--- config.mk ---
export PLATFORM = asap7
export DESIGN_NAME = icache_flat
export DESIGN_NICKNAME = d
export VERILOG_FILES = /design/src/rtl/cpu_types_pkg.sv /design/src/rtl/icache_if.sv /design/src/rtl/icache.sv /design/src/flat_wrapper.sv
export SDC_FILE = /design/constraint.sdc
export NUM_CORES = 1
export LEC_CHECK = 0
export ABC_AREA = 1
export BUFFER_PORTS_ARGS = -buffer_cell BUFx4_ASAP7_75t_R
export CAP_MARGIN = 25
export CORE_UTILIZATION = 48
export CORNER = BC
export CTS_CLUSTER_DIAMETER = 15
export DETAILED_ROUTE_END_ITERATION = 7
export PLACE_DENSITY = 0.66
export SLEW_MARGIN = 20
export SYNTH_ARGS = -nofsm -noshare
export SYNTH_HDL_FRONTEND = slang
export SYNTH_SLANG_ARGS = --single-unit
--- constraint.sdc ---
# times in ps, capacitances in fF
create_clock -name CLK -period 430 [get_ports CLK]
set_input_delay 43 -clock CLK [delete_from_list [all_inputs] [get_ports CLK]]
set_output_delay 43 -clock CLK [all_outputs]
set_load 2 [all_outputs]
--- src/rtl/cpu_types_pkg.sv ---
// Shared CPU types: the instruction word and the direct-mapped frame layout
// for the default 16-set instruction cache.
package cpu_types_pkg;

  typedef logic [31:0] word_t;

  localparam int ICACHE_SETS  = 16;
  localparam int ICACHE_IDX_W = $clog2(ICACHE_SETS);
  localparam int ICACHE_TAG_W = 30 - ICACHE_IDX_W;

  typedef struct packed {
    logic                    valid;
    logic [ICACHE_TAG_W-1:0] tag;
    word_t                   data;
  } frame_t;

endpackage

--- src/rtl/icache_if.sv ---
// Datapath-side and memory-side signals of the instruction cache, bundled so
// the cache and its environment can be connected as one port.
interface icache_if;

  logic                 imemREN;
  cpu_types_pkg::word_t imemaddr;
  logic                 halt;
  logic                 ihit;
  cpu_types_pkg::word_t imemload;
  logic                 iREN;
  cpu_types_pkg::word_t iaddr;
  logic                 iwait;
  cpu_types_pkg::word_t iload;
  cpu_types_pkg::word_t hit_count;
  cpu_types_pkg::word_t miss_count;

  modport slave (
    input  imemREN, imemaddr, halt, iwait, iload,
    output ihit, imemload, iREN, iaddr, hit_count, miss_count
  );

  modport master (
    output imemREN, imemaddr, halt, iwait, iload,
    input  ihit, imemload, iREN, iaddr, hit_count, miss_count
  );

endinterface

--- src/rtl/icache.sv ---
// Direct-mapped, one-word-per-frame instruction cache. Hits are answered in
// the same cycle; a miss fetches one word from memory and then replays as a hit.
module icache
  import cpu_types_pkg::*;
#(
  parameter int SETS = 16
) (
  input  logic      CLK,
  input  logic      nRST,
  icache_if.slave   bus
);

  localparam int IDX_BITS = $clog2(SETS);
  localparam int TAG_BITS = 30 - IDX_BITS;

  typedef enum logic {IDLE, FETCH} state_t;

  state_t              state, next_state;
  logic [SETS-1:0]     valid;
  logic [TAG_BITS-1:0] tags [SETS];
  word_t               data [SETS];
  logic [29:0]         miss_word;
  word_t               hit_cnt, miss_cnt;

  logic [IDX_BITS-1:0] idx;
  logic [TAG_BITS-1:0] tag;
  logic                lookup_hit, start_fill, fill_done;
  logic                unused_addr_bits;

  assign idx              = bus.imemaddr[IDX_BITS+1:2];
  assign tag              = bus.imemaddr[31:IDX_BITS+2];
  assign unused_addr_bits = ^bus.imemaddr[1:0];

  assign lookup_hit = valid[idx] && (tags[idx] == tag);
  assign start_fill = (state == IDLE) && bus.imemREN && !lookup_hit && !bus.halt;
  assign fill_done  = (state == FETCH) && !bus.iwait;

  always_ff @(posedge CLK or negedge nRST) begin
    if (!nRST) state <= IDLE;
    else       state <= next_state;
  end

  always_comb begin
    next_state = state;
    case (state)
      IDLE:    if (start_fill) next_state = FETCH;
      FETCH:   if (!bus.iwait) next_state = IDLE;
      default: next_state = IDLE;
    endcase
  end

  always_comb begin
    bus.ihit     = 1'b0;
    bus.imemload = '0;
    bus.iREN     = 1'b0;
    bus.iaddr    = '0;
    case (state)
      IDLE: begin
        bus.ihit     = bus.imemREN && lookup_hit;
        bus.imemload = bus.ihit ? data[idx] : '0;
      end
      FETCH: begin
        bus.iREN  = 1'b1;
        bus.iaddr = {miss_word, 2'b00};
      end
      default: ;
    endcase
  end

  // Valid bits and the miss address are reset; a reset mid-fetch therefore
  // simply drops the pending fill.
  always_ff @(posedge CLK or negedge nRST) begin
    if (!nRST) begin
      valid     <= '0;
      miss_word <= '0;
    end else begin
      if (start_fill) miss_word <= bus.imemaddr[31:2];
      if (fill_done)  valid[miss_word[IDX_BITS-1:0]] <= 1'b1;
    end
  end

  always_ff @(posedge CLK) begin
    if (fill_done) begin
      tags[miss_word[IDX_BITS-1:0]] <= miss_word[29:IDX_BITS];
      data[miss_word[IDX_BITS-1:0]] <= bus.iload;
    end
  end

  always_ff @(posedge CLK or negedge nRST) begin
    if (!nRST) begin
      hit_cnt  <= '0;
      miss_cnt <= '0;
    end else begin
      if (bus.ihit)  hit_cnt  <= hit_cnt + 32'd1;
      if (start_fill) miss_cnt <= miss_cnt + 32'd1;
    end
  end

  assign bus.hit_count  = hit_cnt;
  assign bus.miss_count = miss_cnt;

endmodule
--- src/flat_wrapper.sv ---
// flat-port wrapper written by rule: the top's interface ports become plain ports
module icache_flat import cpu_types_pkg::*;
#(
  parameter int SETS = 16
)
  (CLK, nRST, bus_imemREN, bus_imemaddr, bus_halt, bus_iwait, bus_iload, bus_ihit, bus_imemload, bus_iREN, bus_iaddr, bus_hit_count, bus_miss_count);
  icache_if bus_i ();
  input  logic CLK;
  input  logic nRST;
  input wire logic [$bits(bus_i.imemREN)-1:0] bus_imemREN;
  input wire logic [$bits(bus_i.imemaddr)-1:0] bus_imemaddr;
  input wire logic [$bits(bus_i.halt)-1:0] bus_halt;
  input wire logic [$bits(bus_i.iwait)-1:0] bus_iwait;
  input wire logic [$bits(bus_i.iload)-1:0] bus_iload;
  output wire logic [$bits(bus_i.ihit)-1:0] bus_ihit;
  output wire logic [$bits(bus_i.imemload)-1:0] bus_imemload;
  output wire logic [$bits(bus_i.iREN)-1:0] bus_iREN;
  output wire logic [$bits(bus_i.iaddr)-1:0] bus_iaddr;
  output wire logic [$bits(bus_i.hit_count)-1:0] bus_hit_count;
  output wire logic [$bits(bus_i.miss_count)-1:0] bus_miss_count;
  assign bus_i.imemREN = bus_imemREN;
  assign bus_i.imemaddr = bus_imemaddr;
  assign bus_i.halt = bus_halt;
  assign bus_i.iwait = bus_iwait;
  assign bus_i.iload = bus_iload;
  assign bus_ihit = bus_i.ihit;
  assign bus_imemload = bus_i.imemload;
  assign bus_iREN = bus_i.iREN;
  assign bus_iaddr = bus_i.iaddr;
  assign bus_hit_count = bus_i.hit_count;
  assign bus_miss_count = bus_i.miss_count;
  icache #(.SETS(SETS)) u_core (.CLK(CLK), .nRST(nRST), .bus(bus_i));
endmodule
==> impl_summary.md, run 1 <==
Floorplanning
From bottom edge to top edge, the die measures 42.6 um. From left edge to right edge, the die measures roughly 43 um. The core region is 1630 sq um. The initial core utilization is about half. The number of I/O pins is about 200.

The number of cell rows is 149. The floorplan step defined a die boundary enclosing 1810 sq um.

Job
The total of max-cap violations is 0.

Synth
Counting instances in the post-synthesis netlist gives the leading cell types as 1,246 x AO21x1_ASAP7_75t_R, 928 x DFFHQNx1_ASAP7_75t_R, 921 x NOR2x1_ASAP7_75t_R, 708 x NAND2x1_ASAP7_75t_R, 430 x INVx1_ASAP7_75t_R. For this run, the number of Yosys warnings is 1. The mean cell area of the mapped netlist is 0.125 sq um. The mapped netlist covers 790 sq um. After synthesis, the share of flip-flops with an asynchronous set or reset is 10.7%. Summing the sequential cell areas from Yosys gives 39.6% of the chip area. The cell count after synthesis came out at approximately 6,300. Sorting the synthesized cells by area gives the leading types as DFFHQNx1_ASAP7_75t_R 34%, AO21x1_ASAP7_75t_R 14%, NOR2x1_ASAP7_75t_R 10%. The synthesized netlist contains 38 unique library cells. Counting flops and latches in the post-synthesis netlist gives between 1,000 and 1,500.

The share of synthesized area in the top cell type comes to 34.3%. Among all cell types in the netlist, the one instantiated most often is AO21x1_ASAP7_75t_R. The flip-flop cell with the highest count after synthesis is DFFHQNx1_ASAP7_75t_R. Summed over all instances, the cell type with the most area after synthesis is DFFHQNx1_ASAP7_75t_R.

Finish
0 antenna diodes ended up in the layout. The layout has 8,364 filler cells. The area added between synthesis and finish is 8.15%. Cells with a size suffix above 1 make up 20.4% of the layout.

In the final design database the tool counted around 6,700 nets.

Clocking
In this run the clock root is driven by a BUFx8_ASAP7_75t_R. The sink count of the clock tree is 1,039. The register clock-pin slew on the reported worst setup and hold paths is between 15 and 20 ps. CTS built an H-tree with a depth of 2. The clock tree from TritonCTS is built. The number of buffers created by CTS is 54. The number of buffers on the longest clock path is 3. The clock latency at the later pin of the worst-skew pair is 89 ps.

Timing
After layout, the worst setup slack is -5.08 ps. The maximum clock rate is 2300 MHz. The final hold violation count is 0.

The relative max-transition margin is 20.8%. The number of setup violations in the final report is 17. The transition time at the pin with the least slew margin is 253 ps. For the final database, setup skew stands at around 14 ps. The post-route clock period utilization is 101%. The final count of pins violating max slew is 0. The minimum clock period after layout is around 440 ps. After routing, the total negative slack on setup checks comes to -59.0 ps. Setup repair after global routing could not meet its margin everywhere.

Place
The detailed-placement wirelength estimate is 11,700 um. Buffers placed on the I/O ports in this run total 194. The congestion estimate from routability-driven global placement came to 0.586. Timing analysis after detailed placement gives a worst setup slack of 3.33 ps.

Power
In this run the static leakage power is 514 nW. The overall power consumption is 14.1 mW. The peak supply drop is 6610 uV. In this run the power density over the cells is 16,500 nW/um^2.

Drt
After detailed routing, the M3 layer carries slightly above 9000 um of wire. The routed wire length per instance is roughly 2.6 um. The detailed router placed about 54,000 vias in this run. The number of DRC violations after detailed routing is 0. The M4 layer wire length in the routed design is 1480 um. For this block, the initial DRC count from the detailed router was 1,157. The detailed-routing iteration count for the pre-antenna-repair pass is 5. The detailed-route vias per instance is roughly 7.8.

For this block, wires on M2 add up to around 7600 um. The total wire length is about 18,000 um. The remaining number of nets flagged by the antenna check after routing is 0.

Hold path
The worst hold path begins at bus_imemaddr[28]. The class of the tightest hold or removal check is primary input to register.

Global route
The global-route wire length before repair is between 20,000 and 30,000 um. The global-route total usage across every layer is 12.0%. The number of global-route vias before repair is ~48,000. Summed over all layers, the global routing overflow is 0. The maximum number of pins on one net before global-route repair is 135.

Run status
The run finished, with violations left. The final reports fail on negative setup slack.

Setup path
STA classifies the critical path endpoint as a primary output. The maximum fanout along the worst path is 17. The setup path with the least slack is of type primary input to primary output. STA puts the critical path data arrival time at between 300 and 400 ps. The start point of the critical path is bus_imemaddr[2]. The worst setup path is launched from a primary input.

At the worst endpoint, the required time is 387 ps. In this run the critical register-to-register path is launched from u_core.state.
## placed cells by master, fill, tap and decap left out, drive strengths merged, types with 5 or more instances in the layout
master	n
OR4	6
NAND2	713
DFFHQN	928
OA21	311
NAND3	62
AND2	148
AOI21	304
XOR2	53
BUF	737
NOR2	952
DFFASRHQN	111
NOR3	28
TIEHI	111
AND4	6
AO32	5
OA22	31
OAI21	330
INV	448
AND3	104
AO21	1246
OR2	6
## power by group
part           switching (mW)  internal (mW)  total (mW)
logic                    1.93           2.44        4.37
registers                1.01           5.97        6.98
clock network            1.35           1.36        2.71
## through the flow
step / hold slack, ps / util [%] / instances / area [sq um]
after CTS: 0.582 / 52.2 / 7012 / 850
final: 9.15 / 52.4 / 7026 / 854
after global placement: 36.3 / 50.0 / 6741 / 814
after detailed placement: 36.2 / 50.0 / 6741 / 814
after floorplan: 26.1 / - / 6414 / 795
after global routing: 2.86 / 52.4 / 7026 / 854
## state kept, by name, indices dropped and copies added, names as in the netlist
signal and count:
u_core.data 512, u_core.tags 416, u_core.bus.hit_count 32, u_core.bus.miss_count 32
u_core.miss_word 30, u_core.valid 16, u_core.state 1
## path summary, 6_finish.rpt
check,to,slack (ps),depth (start not counted)
max in group asynchronous,u_core.bus.hit_count[10],327,5
min in group asynchronous,u_core.miss_word[23],12,4
min reg2reg,u_core.valid[14],37,1
min,u_core.miss_word[26],9,5
max,bus_imemload[29],-5,20
max reg2reg,u_core.tags[10][17],82,7
## cell families after synthesis
| group | after synthesis | share of synthesized area (%) |
|---|---|---|
| compound gates | 2230 | 27.9 |
| simple gates | 2030 | 23.6 |
| flops | 1039 | 39.6 |
| buf+inv | 949 | 7.80 |
| xor+xnor | 53 | 1.08 |
| other cells | 2 | 0.0111 |
## per-layer routing
metal	up-vias	global-route usage, %	share of wire [%]
M7	-	0	0
M1	21000	-	-
M4	229	1.67	8.0
M3	2636	25.1	50
M2	30600	29.8	41
M6	0	0	0
M5	0	1.41	1.6
## critical path, stage by stage
cell and delay [ps]:
BUFx12_ASAP7_75t_R 19, BUFx6f_ASAP7_75t_R 24, BUFx3_ASAP7_75t_R 29, AND2x2_ASAP7_75t_R 25
INVx1_ASAP7_75t_R 8, AOI21x1_ASAP7_75t_R 9, AOI21x1_ASAP7_75t_R 11, NAND2x1_ASAP7_75t_R 11
BUFx3_ASAP7_75t_R 16, AOI21x1_ASAP7_75t_R 12, NOR2x1_ASAP7_75t_R 13, NAND2x1_ASAP7_75t_R 10
NOR2x1_ASAP7_75t_R 15, NAND3x2_ASAP7_75t_R 19, NOR2x2_ASAP7_75t_R 14, NAND2x2_ASAP7_75t_R 13
BUFx6f_ASAP7_75t_R 19, BUFx12f_ASAP7_75t_R 22, NOR2x2_ASAP7_75t_R 8, BUFx6f_ASAP7_75t_R 13
## area by class of cell
type / count / area (sq um) / area share, %
tie cells: 113 / 4.94 / 0.579
inverters: 434 / 19.6 / 2.29
repair buffers: 654 / 66.6 / 7.80
multi-input cells: 4313 / 417 / 48.8
well taps: 373 / 10.9 / 1.27
clock buffers: 83 / 20.4 / 2.39
repair inverters: 1 / 0.117 / 0.0137
flip-flops and latches: 1039 / 313 / 36.6
clock inverters: 16 / 2.20 / 0.258
## timing repair
action | in CTS | in global routing
gates resized for setup | 26 | 43
setup buffers | 23 | 11
gates cloned | 1 | 2
hold buffers | 148 | 0
pin swaps | 19 | 16
setup endpoints to repair | 27 | 33
hold endpoints to repair | 598 | 0
No activity file was read; power rests on OpenSTA's default activity.
==> inputs of run 2 (changes only) <==
SKIP_CTS_REPAIR_TIMING = 1   (was not set)
==> impl_summary.md, run 2 (synthesis results as in run 1) <==
Hold path
The class of the tightest hold or removal check is primary input to register. The worst hold path stage count is 5 (unchanged).

Drt
The M3 routed wirelength came to 9110 um (-0.52%). The total wire length came to 18,400 um (-0.34%). The M4 layer wire length in the routed design is 1490 um (+0.68%).

The detailed-routing iteration count for the pre-antenna-repair pass was 4 (-1). The routed wire length per instance came to 2.63 um (about the same). The total routed wire length on the M2 layer was 7540 um (-0.33%). The initial detailed-routing violation count was 1,050 (-9.2%).

The detailed-route via count was 54,500 (-0.018%). The detailed-route vias per instance was 7.78 (+0.32%). The remaining number of nets flagged by the antenna check after routing was 0 (unchanged). The number of DRC violations after detailed routing was 0 (unchanged).

Place
The post-detailed-placement cell area is 814 sq um (unchanged). The detailed-placement wirelength estimate was 11,700 um (unchanged). The worst slack at placement is 3.33 ps (unchanged). The placed instance count was 6,741 (unchanged). The count of port buffers added during placement is 194 (unchanged). The global placement routability congestion is 0.586 (unchanged).

Timing
The number of setup violations in the final report is 6 (-11). The final count of pins violating max slew is 0 (unchanged). The final worst setup slack was -1.20 ps (+3.88 ps). The relative max-transition margin is 21.7% (+0.84 points). The minimum clock period after layout is 431 ps (-3.88 ps). The sum of negative setup slack is -3.63 ps (+55.4 ps).

The maximum clock rate is 2320 MHz (+0.90%). The transition time at the pin with the least slew margin is 251 ps (-2.68 ps). The post-route clock period utilization is 100% (-0.90 points). The final clock skew came to 14.0 ps (+0.0853 ps). Setup repair after global routing could not meet its margin everywhere.

The final hold violation count is 0 (unchanged).

Setup path
The depth of the critical timing path with buffers and inverters included is 18 (-10%). Traced cell by cell, the critical path runs through BUFx12 -> CKINVDCx12 -> BUFx12f -> BUFx6f -> AOI21x1 -> OAI21x1 -> NAND2x1 -> NAND2x1 -> NAND2x1 -> XOR2x2 -> NOR3x1 -> NAND3x2 -> NOR2x2 -> NAND2x2 -> BUFx6f -> BUFx3 -> NOR2x1 -> BUFx4. The stage delay of the slowest cell on the critical path is 29 ps (about the same). The register-to-register setup slack is 78 ps (-4 ps). On the critical path, the stage with the largest delay is an instance of BUFx12f_ASAP7_75t_R. STA classifies the critical path endpoint as a primary output. The family with the most delay on the worst path is buffers and inverters. The worst reg-to-reg path cell count is 7 (unchanged). Following the worst setup path forward leads to its endpoint at bus_imemload[31]. The worst register-to-register path begins at u_core.state. The setup path with the least slack is of type primary input to primary output. The start point of the critical path is bus_imemaddr[2].

The startpoint type of the worst setup path is a primary input. Counting stages on the worst path, the most repeated cell is NAND2x1_ASAP7_75t_R. The capture instance of the worst register-to-register path is u_core.tags[10][17].

The worst path buffer plus inverter count was 7 (-1). The required time of the worst setup path is 387 ps (about the same). The arrival time of the worst setup path came to 388 ps (-4 ps). The maximum fanout along the worst path is 39 (+22).

Finish
The fraction of layout cells with a size suffix above 1 is 20.1% (-0.32 points). The flip-flop count of the largest register after layout is 512 (unchanged). The area added between synthesis and finish is 7.80%. The final-stage net count is 6,655 (-0.36%). The utilization of the core after routing came to 52.2% (-0.17 points). The number of antenna diodes is 0 (unchanged). The most common cell after layout, fill and taps aside is AO21x1_ASAP7_75t_R. The post-route standard cell area excluding fillers is 851 sq um (-0.33%).

The library cells used most frequently in the layout, excluding fill and tap cells, are 1,246 x AO21x1_ASAP7_75t_R, 928 x DFFHQNx1_ASAP7_75t_R, 914 x NOR2x1_ASAP7_75t_R, 701 x NAND2x1_ASAP7_75t_R, 430 x INVx1_ASAP7_75t_R. The final cell count without fillers is 7,002 (-0.34%).

Power
The total power divided by cell area is 16,500 nW/um^2 (+0.17%). The peak supply drop is 6600 uV (-0.14%). The reported leakage power is 511 nW (-0.61%).

Job
The total of max-cap violations is 0 (unchanged).

Clocking
The clock tree from TritonCTS is built. The count of H-tree levels built during CTS is 2 (unchanged). The register clock-pin slew on the reported worst setup and hold paths came to 15 ps (-2 ps).

The number of buffers created by CTS came to 54 (unchanged). The number of buffers on the longest clock path is 3 (unchanged). The sink count of the clock tree came to 1,039 (unchanged). The clock tree root buffer cell is BUFx8_ASAP7_75t_R.

The clock latency at the later pin of the worst-skew pair is 89 ps (about the same).

Global route
The maximum number of pins on one net before global-route repair is 135 (unchanged). The total overflow reported by the global router is 0 (unchanged). The global-route total usage across every layer is 11.9% (-0.10 points). The global-route wire length before repair is 27,300 um (-0.98%).

The number of global-route vias before repair came to 47,000 (-1.6%).

Floorplanning
The die width came to 42.6 um (unchanged). The die span in y is 42.6 um (unchanged). The initial core utilization is 48.5% (unchanged). The area of the core is 1630 sq um (unchanged). The number of cell rows is 149 (unchanged). The die footprint came to 1810 sq um (unchanged). The number of I/O pins came to 199 (unchanged).

Run status
The checks that failed: negative setup slack. The flow ran to the end, but the final reports show violations.
## run 2: worst min-delay path, cell delays in order
cell	delay, ps
BUFx2_ASAP7_75t_R	10
BUFx4_ASAP7_75t_R	20
BUFx2_ASAP7_75t_R	16
NAND2x1_ASAP7_75t_R	8
NAND2x1_ASAP7_75t_R	6
## run 2: per-stage QoR
step	hold slack, ps	power (mW)
detailed placement	36.2	11.4
floorplan	26.1	10.9
global placement	36.3	11.3
global route	0.121	14.4
finish	5.49	14.0
CTS	-34.8	14.0
## run 2: final cells by class
| class | instances | area [sq um] |
|---|---|---|
| fill | 8351 | 778 |
| timing repair buffer | 631 | 64.1 |
| tie | 113 | 4.94 |
| sequential | 1039 | 313 |
| clock buffer | 83 | 20.4 |
| clock inverter | 16 | 2.20 |
| inverter | 434 | 19.5 |
| multi-input combinational | 4313 | 416 |
| tap | 373 | 10.9 |
## run 2: where the power goes
| part | total, mW | internal (mW) | leakage, nW | switching, mW |
|---|---|---|---|---|
| registers | 6.98 | 5.97 | 149 | 1.01 |
| clock network | 2.71 | 1.36 | 21.4 | 1.35 |
| logic | 4.34 | 2.42 | 341 | 1.92 |
| total | 14.0 | 9.75 | 511 | 4.28 |
## run 2: routing by layer
metal	vias up	track usage, %	share of wire, %
M7	-	0	0
M6	0	0	0
M5	0	1.48	1.6
M4	234	1.70	8.1
M3	2644	24.8	49
M2	30600	29.6	41
M1	21000	-	-
## run 2: worst min path at each step
stage / slack (ps) / start / end
4_1_cts: -35 / bus_imemaddr[11] / u_core.miss_word[9]
3_5_place_dp: 36 / u_core.valid[14] / u_core.valid[14]
5_1_grt: 0.1 / bus_imemaddr[15] / u_core.miss_word[13]
2_1_floorplan: 26 / nRST / u_core.bus.hit_count[0]
3_3_place_gp: 36 / u_core.valid[14] / u_core.valid[14]
6_report: 5 / bus_imemaddr[15] / u_core.miss_word[13]
